===== config.mk =====
export PLATFORM = ihp-sg13g2
export DESIGN_NAME = gray_rx_decoder
export DESIGN_NICKNAME = d
export VERILOG_FILES = /design/src/rtl/gray_pkg.sv /design/src/rtl/gray_sync.sv /design/src/rtl/gray_rx_decoder.sv
export SDC_FILE = /design/constraint.sdc
export NUM_CORES = 1
export LEC_CHECK = 0
export ABC_AREA = 1
export BUFFER_PORTS_ARGS = -buffer_cell sg13g2_buf_2
export CELL_PAD_IN_SITES_DETAIL_PLACEMENT = 0
export CELL_PAD_IN_SITES_GLOBAL_PLACEMENT = 2
export CORE_MARGIN = 25
export CORE_UTILIZATION = 40
export DETAILED_ROUTE_END_ITERATION = 12
export PLACE_DENSITY = 0.92
export SLEW_MARGIN = 20
export SYNTH_ARGS = -nofsm -noshare
export SYNTH_HDL_FRONTEND = slang
export SYNTH_SLANG_ARGS = --single-unit

===== constraint.sdc =====
create_clock -name clk -period 5.6 [get_ports clk]
set_clock_uncertainty 0.1 [all_clocks]
set_input_delay 1.68 -clock clk [delete_from_list [all_inputs] [get_ports clk]]
set_output_delay 1.68 -clock clk [all_outputs]
set_load 0.05 [all_outputs]

===== src/rtl/gray_pkg.sv =====
// rtl/gray_pkg.sv - shared Gray-code helpers and receiver FSM state type
package gray_pkg;

    localparam int GRAY_W = 4;
    localparam int MAX_W  = 32;

    typedef enum logic {
        PRIME = 1'b0,
        TRACK = 1'b1
    } rx_state_t;

    // Each binary bit is the XOR of its Gray bit and all higher ones; callers zero-extend.
    function automatic logic [MAX_W-1:0] gray2bin(input logic [MAX_W-1:0] g);
        logic [MAX_W-1:0] b;
        b = g;
        for (int i = 1; i < MAX_W; i++) begin
            b = b ^ (g >> i);
        end
        return b;
    endfunction

    function automatic logic [MAX_W-1:0] bin2gray(input logic [MAX_W-1:0] b);
        return b ^ (b >> 1);
    endfunction

endpackage


===== src/rtl/gray_sync.sv =====
// rtl/gray_sync.sv - multi-stage flop synchronizer for a Gray-coded bus
module gray_sync #(
    parameter int WIDTH       = 4,
    parameter int SYNC_STAGES = 2
) (
    input  logic             clk,
    input  logic             rst_n,
    input  logic [WIDTH-1:0] d,
    output logic [WIDTH-1:0] q
);

    logic [WIDTH-1:0] stage [SYNC_STAGES];

    always_ff @(posedge clk) begin
        if (!rst_n) begin
            for (int i = 0; i < SYNC_STAGES; i++) begin
                stage[i] <= '0;
            end
        end else begin
            stage[0] <= d;
            for (int i = 1; i < SYNC_STAGES; i++) begin
                stage[i] <= stage[i-1];
            end
        end
    end

    assign q = stage[SYNC_STAGES-1];

endmodule


===== src/rtl/gray_rx_decoder.sv =====
// rtl/gray_rx_decoder.sv - synchronizes a Gray bus, decodes it and tracks signed step position
module gray_rx_decoder
    import gray_pkg::*;
#(
    parameter int WIDTH       = GRAY_W,
    parameter int SYNC_STAGES = 2,
    parameter int POS_W       = 16
) (
    input  logic             clk,
    input  logic             rst_n,
    input  logic [WIDTH-1:0] gray_in,
    input  logic             err_clr,
    output logic [WIDTH-1:0] bin_out,
    output logic             valid,
    output logic             dir,
    output logic [POS_W-1:0] pos,
    output logic             err_pulse,
    output logic             err
);

    localparam int CNT_W = $clog2(SYNC_STAGES + 1);

    rx_state_t        state, state_nxt;
    logic [CNT_W-1:0] prime_cnt, prime_cnt_nxt;
    logic [WIDTH-1:0] s_gray, s_bin, prev_gray, diff;
    logic [WIDTH-1:0] prev_gray_nxt, bin_out_nxt;
    logic [POS_W-1:0] pos_nxt;
    logic             valid_nxt, dir_nxt, err_pulse_nxt, err_nxt;
    logic             one_step, multi_step, step_up;

    gray_sync #(
        .WIDTH       (WIDTH),
        .SYNC_STAGES (SYNC_STAGES)
    ) u_sync (
        .clk   (clk),
        .rst_n (rst_n),
        .d     (gray_in),
        .q     (s_gray)
    );

    assign s_bin      = WIDTH'(gray2bin(MAX_W'(s_gray)));
    assign diff       = s_gray ^ prev_gray;
    assign one_step   = (diff != '0) && ((diff & (diff - WIDTH'(1))) == '0);
    assign multi_step = (diff != '0) && !one_step;
    assign step_up    = (s_bin == bin_out + WIDTH'(1));

    // PRIME waits for the synchronizer to refill after reset so the first real
    // sample becomes the reference instead of being compared against reset zeros.
    always_comb begin
        state_nxt     = state;
        prime_cnt_nxt = prime_cnt;
        prev_gray_nxt = prev_gray;
        bin_out_nxt   = bin_out;
        pos_nxt       = pos;
        dir_nxt       = dir;
        valid_nxt     = 1'b0;
        err_pulse_nxt = 1'b0;
        err_nxt       = err & ~err_clr;
        case (state)
            PRIME: begin
                prev_gray_nxt = s_gray;
                bin_out_nxt   = s_bin;
                if (prime_cnt == CNT_W'(SYNC_STAGES)) begin
                    state_nxt = TRACK;
                end else begin
                    prime_cnt_nxt = prime_cnt + CNT_W'(1);
                end
            end
            TRACK: begin
                if (one_step) begin
                    prev_gray_nxt = s_gray;
                    bin_out_nxt   = s_bin;
                    valid_nxt     = 1'b1;
                    dir_nxt       = step_up;
                    pos_nxt       = step_up ? pos + POS_W'(1) : pos - POS_W'(1);
                end else if (multi_step) begin
                    prev_gray_nxt = s_gray;
                    bin_out_nxt   = s_bin;
                    err_pulse_nxt = 1'b1;
                    err_nxt       = 1'b1;
                end
            end
            default: state_nxt = PRIME;
        endcase
    end

    always_ff @(posedge clk) begin
        if (!rst_n) begin
            state     <= PRIME;
            prime_cnt <= '0;
            prev_gray <= '0;
            bin_out   <= '0;
            pos       <= '0;
            valid     <= 1'b0;
            dir       <= 1'b0;
            err_pulse <= 1'b0;
            err       <= 1'b0;
        end else begin
            state     <= state_nxt;
            prime_cnt <= prime_cnt_nxt;
            prev_gray <= prev_gray_nxt;
            bin_out   <= bin_out_nxt;
            pos       <= pos_nxt;
            valid     <= valid_nxt;
            dir       <= dir_nxt;
            err_pulse <= err_pulse_nxt;
            err       <= err_nxt;
        end
    end

endmodule


; Word level (Yosys, flattened, before mapping)
; Memory sizes are Yosys's and may differ from the RTL's.
; Index checks and enable logic that the tools add are counted.
; Widths: inputs -> output; s select.
[word_totals]
mem_bits_rw = 8
latch_bits = 0
n_memories = 1
ff_bits = 31
rom_bits = 0
[classes]
n_shift = 0
magnitude_cmp = 0
n_reduce_logical = 9
div_mod_pow = 0
add_sub_neg = 5
multipliers = 0
n_bitwise = 12
n_eq_ne = 3
n_mux = 18
[memory_table]
columns = memory, depth, word_bits, rd, rd_ports_with_merged_regs, write_ports, line_no
row1 = u_sync.stage, 2, 4, 2, 0, 2, gray_sync.sv:12  ; logic [WIDTH-1:0] stage [SYNC_STAGES];
[ops]
columns = op, n
row1 = $mux 4, 6
row2 = $add 16x1->16 const B, 1
row3 = $mux 16, 1
row4 = $pmux 4 s2, 2
row5 = $sub 16x1->16 const B, 1
row6 = $mux 1, 9
row7 = $reduce_and 2->1, 3
row8 = $add 4x1->4 const B, 1
row9 = $and 4x4->4, 1
row10 = $eq 4x4->1, 1
row11 = $logic_not 4->1, 1
row12 = $not 1->1, 4
row13 = $reduce_bool 4->1, 1
row14 = $sub 4x1->4 const B, 1
row15 = $xor 4x1->4, 1
row16 = $xor 4x2->4, 1
row17 = $xor 4x3->4, 1
row18 = $xor 4x4->4, 1
row19 = $ne 3x1->1 const B, 1
row20 = $reduce_or 3->1, 1
row21 = $add 2x1->2 const B, 1
row22 = $eq 2x2->1 const B, 1
row23 = $logic_and 1x1->1, 2
row24 = $or 1x1->1, 2
row25 = other kinds (2), 2

; Depth between registers and ports, before layout
; Gate-level depths: netlist of run 1.
[depth]
word_depth = 10
mapped_depth = 27
mapped_depth_nobuf = 26

; Modules after synthesis
; Synthesis of run 1 repeated with hierarchy kept, for this count alone.
[unflattened]
hier_cells = 275
hier_area_um2 = 3984.1
[by_module_without_submodules]
columns = mod, seq_area_each_um2, cells_per_inst, area_each_um2, instances
row1 = gray_rx_decoder, 1469.7, 246, 3450.7, 1
row2 = gray_sync, 391.9, 29, 533.4, 1

; Worst setup path before layout of run 1
; Ideal clock, no wire load.
[synth_timing]
path_type = input -> register
start = in rst_n
end = reg pos[10]
path_stages = 5
setup_ns = 0.131
setup_slack_ns = 3.235
n_path_buf = 1
arrival_ns = 2.135
cell_sequence = buf_1 > inv_1 > nor2_1 > inv_1 > a22oi_1
[synth_rtl]
columns = element, line_no
row1 = "start, declared", gray_rx_decoder.sv:10  ; input logic rst_n,
row2 = "end signal, assigned", gray_rx_decoder.sv:103  ; pos <= pos_nxt;
row3 = "end, declared", gray_rx_decoder.sv:16  ; output logic [POS_W-1:0] pos,

==> flow_summary_export.csv, run 1 <==
group,metric,value,unit
clock_network,cts_resized,0,
cells_and_area,layout.cells.non_filler,351,
grt,grt_pass1_vias,1753,
route,first_pass_iters,4,
place,place_inst,340,
synthesis,synth_cells,273,
timing,finalMaxSlewViolations,0,
floorplanning,die_h,150,µm
timing,slew_headroom,0.908,
synthesis,synth_most_common_cell,"nand2_1",
grt,grt_first_pass_wirelength,10.5,mm
grt,gr-total-overflow,0,
synthesis,syn_area,3970,µm²
cells_and_area,layout-drive-gt1-share,0.168,
synthesis,yosys.area.top_type,"dfrbpq_1",
pwr,ir_worst_vdd,0.00121,V
grt,use_metal2,0.106,
synthesis,yosysSeqAreaShare,0.469,
critical_path,required,5.60,ns
synthesis,synth_comb_area_leader,"simple AND/OR/NAND/NOR gates",
clock_network,cts_setup_buffers,0,
timing,finalSetupViolCount,0,
pwr,power_leakage,0.310,µW
route,ant_nets,0,
clock_network,h-tree-depth,3,
outcome,status,"finished, final reports clean",
grt,antenna_found_initial,0,
route,via_count,1721,
synthesis,synth_top_area_frac,0.469,
synthesis,syn_avg_cell_area,14.5,µm²
grt,top_usage_layer,"Metal2",
synthesis,synth-compound-area-share,0.144,
floorplanning,tap_cells,0,
clock_network,postCtsHoldBufs,0,
synthesis,ys_ff_latch,38,
critical_path,crit_path_start_kind,"flip-flop",
route,drt-total-wl,6.48,mm
clock_network,insertion_delay,0.23,ns
cells_and_area,num_antenna_cells,0,
clock_network,cts-buffers-inserted,9,
route,vias_per_cell,4.90,
synthesis,synthTopCellsByArea,"dfrbpq_1 47%, xnor2_1 8.8%, nand2_1 8.6%, o21ai_1 6.4%, a21oi_1 5.3%",
synthesis,synth_commonest_cells,"47 x nand2_1, 38 x dfrbpq_1, 34 x inv_1",
floorplanning,die_x,150,µm
synthesis,ys.flop_type,"dfrbpq_1",
grt,grt_use_total,0.0429,
critical_path,worstRegToRegCells,22,
clock_network,clock_sinks,38,
grt,grt_max_degree,9,
clock_network,cts_tree,"done",
route,post-route-drc-count,0,
floorplanning,core,9340,µm²
timing,clock.fmax,394,MHz
floorplanning,start_util,0.425,
timing,min_period,2.54,ns
critical_path,worstPathArrival,2.54,ns
synthesis,yosys.area_share.simple,0.210,
pwr,powerDensity,153,nW/µm²
synthesis,synth-xor-area-share,0.102,
synthesis,synth_cell_types,23,
worst_hold_path,worstHoldPathCells,2,
clock_network,path_clk_slew,0.04,ns
grt,use_metal3,0.0693,
flow_run,maxCapViolCount,0,
floorplanning,pin_count,31,
route,drt_iter0_markers,63,
synthesis,synth.area.mux_share,0,
place,gp_congestion,0.491,
timing,tightestPinTransition,0.230,ns
grt,use_metal4,0,
timing,period_share,0.453,
clock_network,cts-root-buf,"buf_4",
timing,drv_fanout,0,
route,wire_per_inst,18.5,µm
floorplanning,die_area,22400,µm²
critical_path,critPathKind,"flip-flop to flip-flop",
critical_path,path_max_fanout,8,
cells_and_area,syn_to_final_growth,16.8,%
synthesis,yosysWarnings,1,
floorplanning,fp-row-count,25,
critical_path,cp-end-kind,"flip-flop",
cells_and_area,finalNetCount,358,
timing,rsz0062_at_grt,"false",
worst_hold_path,hold_path_class,"flip-flop to flip-flop",
timing,hold_viol_final,0,
timing,tns,0,ns
place,hpwl,4.96,mm
clock_network,clockBufferDepth,2,
place,io_buffers,30,
layer usage:
| layer | vias up | wire length (µm) |
|---|---|---|
| Metal4 | 0 | 14 |
| Metal5 | - | 0 |
| Metal2 | 706 | 3560 |
| Metal3 | 2 | 2900 |
| Metal1 | 1013 | - |
where the power goes:
group          total, µW  switching [µW]  internal [µW]
combinational        176             112           64.3
sequential           411            14.7            397
clock                123            62.7           59.9
state kept, by name (all words and copies together), names as in the netlist:
name / count
dir: 1
err_pulse: 1
bin_out: 4
pos: 16
state: 1
prev_gray: 3
valid: 1
err: 1
prime_cnt: 2
u_sync.stage: 8
placed cells by master (no fill, tap or decap), types with 4 or more instances in the layout:
cell type,netlist,layout
buf_4,0,9
nand2b_1,7,7
nand2_2,12,12
nand3_1,11,11
o21ai_1,28,28
tiehi,1,38
a21oi_1,23,23
buf_2,0,30
nor2_1,13,13
xor2_1,4,4
a22oi_1,6,6
nand2_1,47,47
dfrbpq_1,38,38
inv_1,34,36
buf_1,9,10
xnor2_1,24,24
metrics by stage:
stage / worst slack (ns) / util / hold slack (ns) / cell area (µm²) / total power (µW)
3_5_place_dp: 2.95 / 0.481 / 0.145 / 4490 / 593
2_1_floorplan: 3.23 / - / 0.141 / 4240 / 557
5_1_grt: 2.82 / 0.496 / 0.162 / 4640 / 750
6_report: 3.06 / 0.496 / 0.153 / 4640 / 710
3_3_place_gp: 2.99 / 0.481 / 0.144 / 4490 / 592
4_1_cts: 3.05 / 0.496 / 0.153 / 4640 / 719
logic make-up (layout without fill, tap and decap cells):
family,Yosys count,after routing
other,1,38
XOR/XNOR,28,28
AO/OA/AOI/OAI,60,60
buffers and inverters,46,87
flip-flops,38,38
AND/OR/NAND/NOR,100,100
layout make-up:
type | instances | area, µm²
clock inverters | 2 | 10.9
flip-flops and latches | 38 | 1860
tie cells | 38 | 276
inverters | 36 | 200
repair buffers | 40 | 345
multi-input cells | 188 | 1810
fillers | 573 | 4710
clock buffers | 9 | 131
critical path: stages, from the launching register on:
cell and delay (ns):
dfrbpq_1 0.24, xnor2_1 0.23, xnor2_1 0.18, nand2b_2 0.07
nand3_1 0.06, nand2_2 0.08, nand2_2 0.08, buf_1 0.17
buf_1 0.15, xor2_1 0.16, nand3_1 0.13, nand2_2 0.07
nand3_1 0.09, nand2_2 0.06, nand2_2 0.05, nand2_2 0.05
nand3_1 0.09, nand2_2 0.06, nand2_2 0.05, o21ai_1 0.06
nor2_1 0.06, nor2_2 0.05, a21oi_1 0.07
final timing paths:
path	slack, ns	to	startpoint
setup reg to reg	3.06	pos[14]	u_sync.stage[0][7]
hold reg to reg	0.15	u_sync.stage[0][5]	u_sync.stage[0][1]
hold / removal	0.15	u_sync.stage[0][5]	u_sync.stage[0][1]
setup / recovery	3.06	pos[14]	u_sync.stage[0][7]
(Power assumes the default switching activity.)
==> run 2, diff against run 1 <==
Settings changed: ABC_AREA 1 to 0, CORE_UTILIZATION 40 to 36, PLACE_DENSITY 0.92 to 0.83.
Clock period 5.6 ns to 2.2 ns, I/O delays scaled along.
==> run 2 against run 1 <==
Total power increased to 2.7 times the previous value. Sequential share of layout area decreased by 2.3 points. Clock power increased to 2.6 times the previous value. Synthesized cell count decreased by 2.6%. Die area increased by 15%. Cell count decreased by 1.4%. Sequential power increased to 2.7 times the previous value. Largest cell class is now multi-input combinational cells.
==> flow_summary_export.csv, run 2 <==
group,metric,value,unit
timing,rsz0062_at_grt,"false",
synthesis,ys.flop_type,"dfrbpq_1",
critical_path,crit_path_start_kind,"flip-flop",
timing,finalMaxSlewViolations,0,
critical_path,path_max_fanout,7,
clock_network,path_clk_slew,0.04,ns
synthesis,synth_cells,266,
route,wire_per_inst,22.9,µm
critical_path,critPathKind,"flip-flop to flip-flop",
synthesis,synth_cell_types,31,
clock_network,cts_setup_buffers,0,
synthesis,yosys.area.top_type,"dfrbpq_1",
synthesis,syn_area,4410,µm²
cells_and_area,largest_register_ffs,16,
grt,grt_max_degree,9,
floorplanning,pin_count,31,
grt,grt_pass1_vias,2062,
floorplanning,die_h,161,µm
route,vias_per_cell,5.51,
cells_and_area,syn_to_final_growth,11.6,%
critical_path,cp-end-kind,"flip-flop",
flow_run,maxCapViolCount,0,
cells_and_area,largestRegisters,"pos x16, u_sync.stage x8, bin_out x4",
cells_and_area,layout-drive-gt1-share,0.139,
clock_network,clock_sinks,38,
pwr,ir_worst_vdd,0.00233,V
synthesis,ys_ff_latch,38,
cells_and_area,largest-register,"pos",
worst_hold_path,hold_start,"u_sync.stage[0][0]",
place,io_buffers,30,
worst_hold_path,hold_path_class,"flip-flop to flip-flop",
clock_network,h-tree-depth,3,
route,first_pass_iters,4,
grt,use_metal4,0,
timing,slew_headroom,0.800,
synthesis,yosysWarnings,1,
pwr,powerDensity,393,nW/µm²
critical_path,rr_startpoint,"bin_out[2]",
clock_network,insertion_delay,0.23,ns
route,drt_iter0_markers,106,
timing,period_share,0.872,
synthesis,synth_commonest_cells,"38 x dfrbpq_1, 32 x and2_1, 28 x nor2_1",
timing,tightestPinTransition,0.500,ns
critical_path,startpoint,"bin_out[2]",
floorplanning,core,11600,µm²
pwr,power_leakage,0.433,µW
floorplanning,start_util,0.379,
route,post-route-drc-count,0,
grt,use_metal2,0.115,
grt,grt_use_total,0.0453,
clock_network,cts-buffers-inserted,9,
grt,gr-total-overflow,0,
grt,grt_first_pass_wirelength,13.2,mm
route,ant_nets,0,
timing,finalSetupViolCount,0,
timing,drv_fanout,0,
critical_path,required,2.21,ns
synthesis,synth_most_common_cell,"dfrbpq_1",
clock_network,cts-root-buf,"buf_4",
critical_path,worstPathArrival,1.93,ns
synthesis,yosysSeqAreaShare,0.422,
clock_network,postCtsHoldBufs,0,
timing,tns,0,ns
route,via_count,1907,
floorplanning,die_area,25800,µm²
floorplanning,die_x,161,µm
cells_and_area,layout.cells.non_filler,346,
clock_network,cts_tree,"done",
floorplanning,tap_cells,0,
place,place_inst,335,
synthesis,syn_avg_cell_area,16.6,µm²
clock_network,clockBufferDepth,2,
place,hpwl,5.99,mm
grt,top_usage_layer,"Metal2",
synthesis,synthTopCellsByArea,"dfrbpq_1 42%, mux2_1 8.6%, and2_1 6.6%, buf_8 5.4%, nor2_1 4.6%",
grt,use_metal3,0.0709,
timing,clock.fmax,521,MHz
clock_network,cts_resized,0,
route,drt-total-wl,7.94,mm
timing,min_period,1.92,ns
grt,antenna_found_initial,0,
cells_and_area,num_antenna_cells,0,
synthesis,synth_top_area_frac,0.422,
outcome,status,"finished, final reports clean",
place,gp_congestion,0.498,
cells_and_area,finalNetCount,353,
timing,hold_viol_final,0,
floorplanning,fp-row-count,28,
cells_and_area,final_cell_mix,"38 x dfrbpq_1, 38 x tiehi, 32 x and2_1",
==> run 2: changes by cell type after synthesis, sizes merged, moves of 4 or more <==
cell | previous run | this run
nand2 | 59 | 8
and2 | 0 | 32
inv | 36 | 4
mux2 | 0 | 21
o21ai | 28 | 11
xnor2 | 24 | 8
nor3 | 2 | 16
nor2 | 15 | 28
nor4 | 0 | 8
a21oi | 26 | 19
buf | 10 | 17
nand4 | 1 | 5
==> run 2: cell type report <==
class                      instances  area [µm²]
multi-input combinational        206        2200
sequential                        38        1860
tie                               38         276
timing repair buffer              49         412
clock buffer                       9         131
fill                             756        6720
clock inverter                     2        10.9
inverter                           4        21.8
==> run 2: worst paths after layout <==
check | endpoint | slack, ns | cells after the start
setup / recovery | pos[13] | 0.28 | 7
hold / removal | u_sync.stage[0][4] | 0.16 | 1
setup reg to reg | pos[13] | 0.28 | 7
hold reg to reg | u_sync.stage[0][4] | 0.16 | 1
==> run 2: kinds of logic (layout without fill, tap and decap cells) <==
kind of cell | after synthesis | after routing | synth area share
other | 1 | 38 | 0.00165
buffers and inverters | 21 | 64 | 0.0758
DFF | 38 | 38 | 0.422
AOI/OAI and AO/OA | 38 | 38 | 0.0947
xor gates and xnor gates | 15 | 15 | 0.0494
muxes | 21 | 21 | 0.0865
and+or+nand+nor | 132 | 132 | 0.270
==> run 2: layer usage <==
metal | vias up | routed length [µm]
Metal1 | 1068 | -
Metal2 | 826 | 4210
Metal3 | 13 | 3640
Metal4 | 0 | 80
Metal5 | - | 0
==> run 2: where the power goes <==
group / total [µW] / switching [µW] / internal, µW
registers: 1100 / 61.0 / 1040
logic: 518 / 315 / 203
clock network: 316 / 163 / 153
total: 1930 / 539 / 1390
==> run 2: critical path: stages (launching register included) <==
cell and delay, ns:
dfrbpq_1 0.26, xor2_1 0.15, mux2_1 0.18, a221oi_1 0.44
buf_1 0.25, nand4_1 0.16, a21oi_2 0.10, mux2_1 0.16
==> run 2: stage by stage <==
stage	hold slack [ns]	total power, µW	worst slack [ns]	utilization	area (µm²)
3_5_place_dp	0.151	1630	0.309	0.410	4780
5_1_grt	0.172	2050	0.134	0.423	4920
3_3_place_gp	0.151	1630	0.352	0.410	4780
6_report	0.162	1930	0.281	0.423	4920
2_1_floorplan	0.149	1530	0.499	-	4680
4_1_cts	0.162	1950	0.284	0.423	4920
==> run 3, diff against run 2 <==
Settings changed: CORE_MARGIN 25 to unset.
==> run 3 against run 2 <==
Via count increased by 1.6%. Combinational power fell by 1%. Clock-buffer cell count unchanged. Core utilization did not move. Critical path depth rose by 1. Non-clock buffer count unchanged. Register-to-register slack hardly changed. Critical path type unchanged.
==> flow_summary_export.csv, run 3 (synthesis results as in run 2) <==
group,metric,value,unit
outcome,status,"finished, final reports clean",
worst_hold_path,worstHoldPathCells,1,
grt,grt_first_pass_wirelength,12.2,mm
clock_network,insertion_delay,0.23,ns
grt,grt_use_total,0.0515,
pwr,powerDensity,392,nW/µm²
clock_network,clock_sinks,38,
route,drt-total-wl,7.50,mm
pwr,power_leakage,0.434,µW
cells_and_area,finalNetCount,353,
timing,finalSetupViolCount,0,
grt,grt_max_degree,9,
worst_hold_path,hold_start,"u_sync.stage[0][0]",
cells_and_area,largest-register,"pos",
timing,clock.fmax,523,MHz
critical_path,crit_path_start_kind,"flip-flop",
cells_and_area,largest_register_ffs,16,
floorplanning,start_util,0.379,
critical_path,rr_startpoint,"bin_out[2]",
timing,drv_fanout,0,
timing,min_period,1.91,ns
route,dr_wl_metal4,171,µm
route,route.metal3.wl,3.39,mm
route,drt_iter0_markers,104,
route,first_pass_iters,4,
critical_path,r2r_setup_slack,0.29,ns
timing,finalMaxSlewViolations,0,
grt,antenna_found_initial,0,
critical_path,path_max_fanout,8,
cells_and_area,final_cell_mix,"38 x dfrbpq_1, 38 x tiehi, 32 x and2_1",
floorplanning,die_area,21200,µm²
place,hpwl,5.79,mm
grt,grt_pass1_vias,1996,
floorplanning,fp-row-count,28,
cells_and_area,syn_to_final_growth,11.6,%
timing,rsz0062_at_grt,"false",
floorplanning,pin_count,31,
critical_path,cp-end-kind,"flip-flop",
route,wire_per_inst,21.7,µm
worst_hold_path,min_to,"u_sync.stage[0][4]",
route,via_count,1937,
route,post-route-drc-count,0,
floorplanning,die_x,146,µm
clock_network,cts-root-buf,"buf_4",
clock_network,clockBufferDepth,2,
place,placed_area,4780,µm²
clock_network,cts_resized,0,
clock_network,cts_setup_buffers,0,
worst_hold_path,hold_path_class,"flip-flop to flip-flop",
timing,hold_viol_final,0,
critical_path,critPathKind,"flip-flop to flip-flop",
place,gp_congestion,0.471,
clock_network,h-tree-depth,3,
route,wl_metal2,3.94,mm
route,vias_per_cell,5.60,
route,ant_nets,0,
timing,slew_headroom,0.828,
place,io_buffers,30,
timing,period_share,0.869,
critical_path,crit_slowest_cell,"a221oi_1",
floorplanning,tap_cells,0,
clock_network,postCtsHoldBufs,0,
grt,gr-total-overflow,0,
cells_and_area,num_antenna_cells,0,
critical_path,regToRegEndpoint,"pos[13]",
pwr,ir_worst_vdd,0.00405,V
cells_and_area,design_area,4920,µm²
route,top_layer,"Metal4",
clock_network,cts_tree,"done",
clock_network,path_clk_slew,0.05,ns
cells_and_area,fillers,749,
floorplanning,core,11600,µm²
critical_path,required,2.22,ns
critical_path,cp_cell_sequence,"xor2_1, mux2_1, a221oi_1, buf_1, buf_1, nand4_1, a21oi_2, mux2_1",
cells_and_area,largestRegisters,"pos x16, u_sync.stage x8, bin_out x4",
floorplanning,die_h,146,µm
flow_run,maxCapViolCount,0,
critical_path,worstRegToRegCells,8,
clock_network,cts-buffers-inserted,9,
timing,tns,0,ns
cells_and_area,layout-drive-gt1-share,0.139,
critical_path,slowest_delay,0.31,ns
timing,tightestPinTransition,0.430,ns
critical_path,worstPathArrival,1.93,ns
run 3: report_power, final:
group	total, µW	switching, µW	internal (µW)
logic	513	311	203
registers	1100	60.9	1040
clock network	318	165	153
total	1930	537	1390
run 3: cell type report:
class / instances / area, µm² / area share
Sequential cell: 38 / 1860 / 0.379
Inverter: 4 / 21.8 / 0.00443
Clock buffer: 9 / 131 / 0.0266
Tie cell: 38 / 276 / 0.0561
Timing Repair Buffer: 49 / 412 / 0.0838
Clock inverter: 2 / 10.9 / 0.00221
Multi-Input combinational cell: 206 / 2200 / 0.448
run 3: how the worst max path moves through the flow:
| stage | slack (ns) | endpoint | cells after the start | from |
|---|---|---|---|---|
| 2_1_floorplan | 0.50 | pos[13] | 8 | bin_out[2] |
| 5_1_grt | 0.11 | pos[13] | 8 | bin_out[2] |
| 3_3_place_gp | 0.30 | pos[13] | 8 | bin_out[2] |
| 4_1_cts | 0.28 | pos[13] | 8 | bin_out[2] |
| 6_report | 0.29 | pos[13] | 8 | bin_out[2] |
| 3_5_place_dp | 0.30 | pos[13] | 8 | bin_out[2] |
run 3: worst max-delay path, delay by kind of cell (launching register included):
kind	cells	cell delay, ns
flip-flops	1	0.27
multiplexers	2	0.35
XOR/XNOR	1	0.16
AO/OA/AOI/OAI	2	0.42
buffers and inverters	2	0.33
AND/OR/NAND/NOR	1	0.16
run 3: stage by stage:
stage / setup slack (ns) / total power, µW / hold slack [ns] / util / cells
2_1_floorplan: 0.499 / 1530 / 0.149 / - / 303
3_3_place_gp: 0.297 / 1620 / 0.151 / 0.410 / 335
3_5_place_dp: 0.302 / 1620 / 0.153 / 0.410 / 335
4_1_cts: 0.276 / 1950 / 0.160 / 0.423 / 346
5_1_grt: 0.108 / 2040 / 0.168 / 0.423 / 346
6_report: 0.289 / 1930 / 0.159 / 0.423 / 346
run 3: metal layers:
layer / vias up / track usage
Metal5: - / 0
Metal4: 0 / 0
Metal3: 30 / 0.0807
Metal2: 837 / 0.132
Metal1: 1070 / -
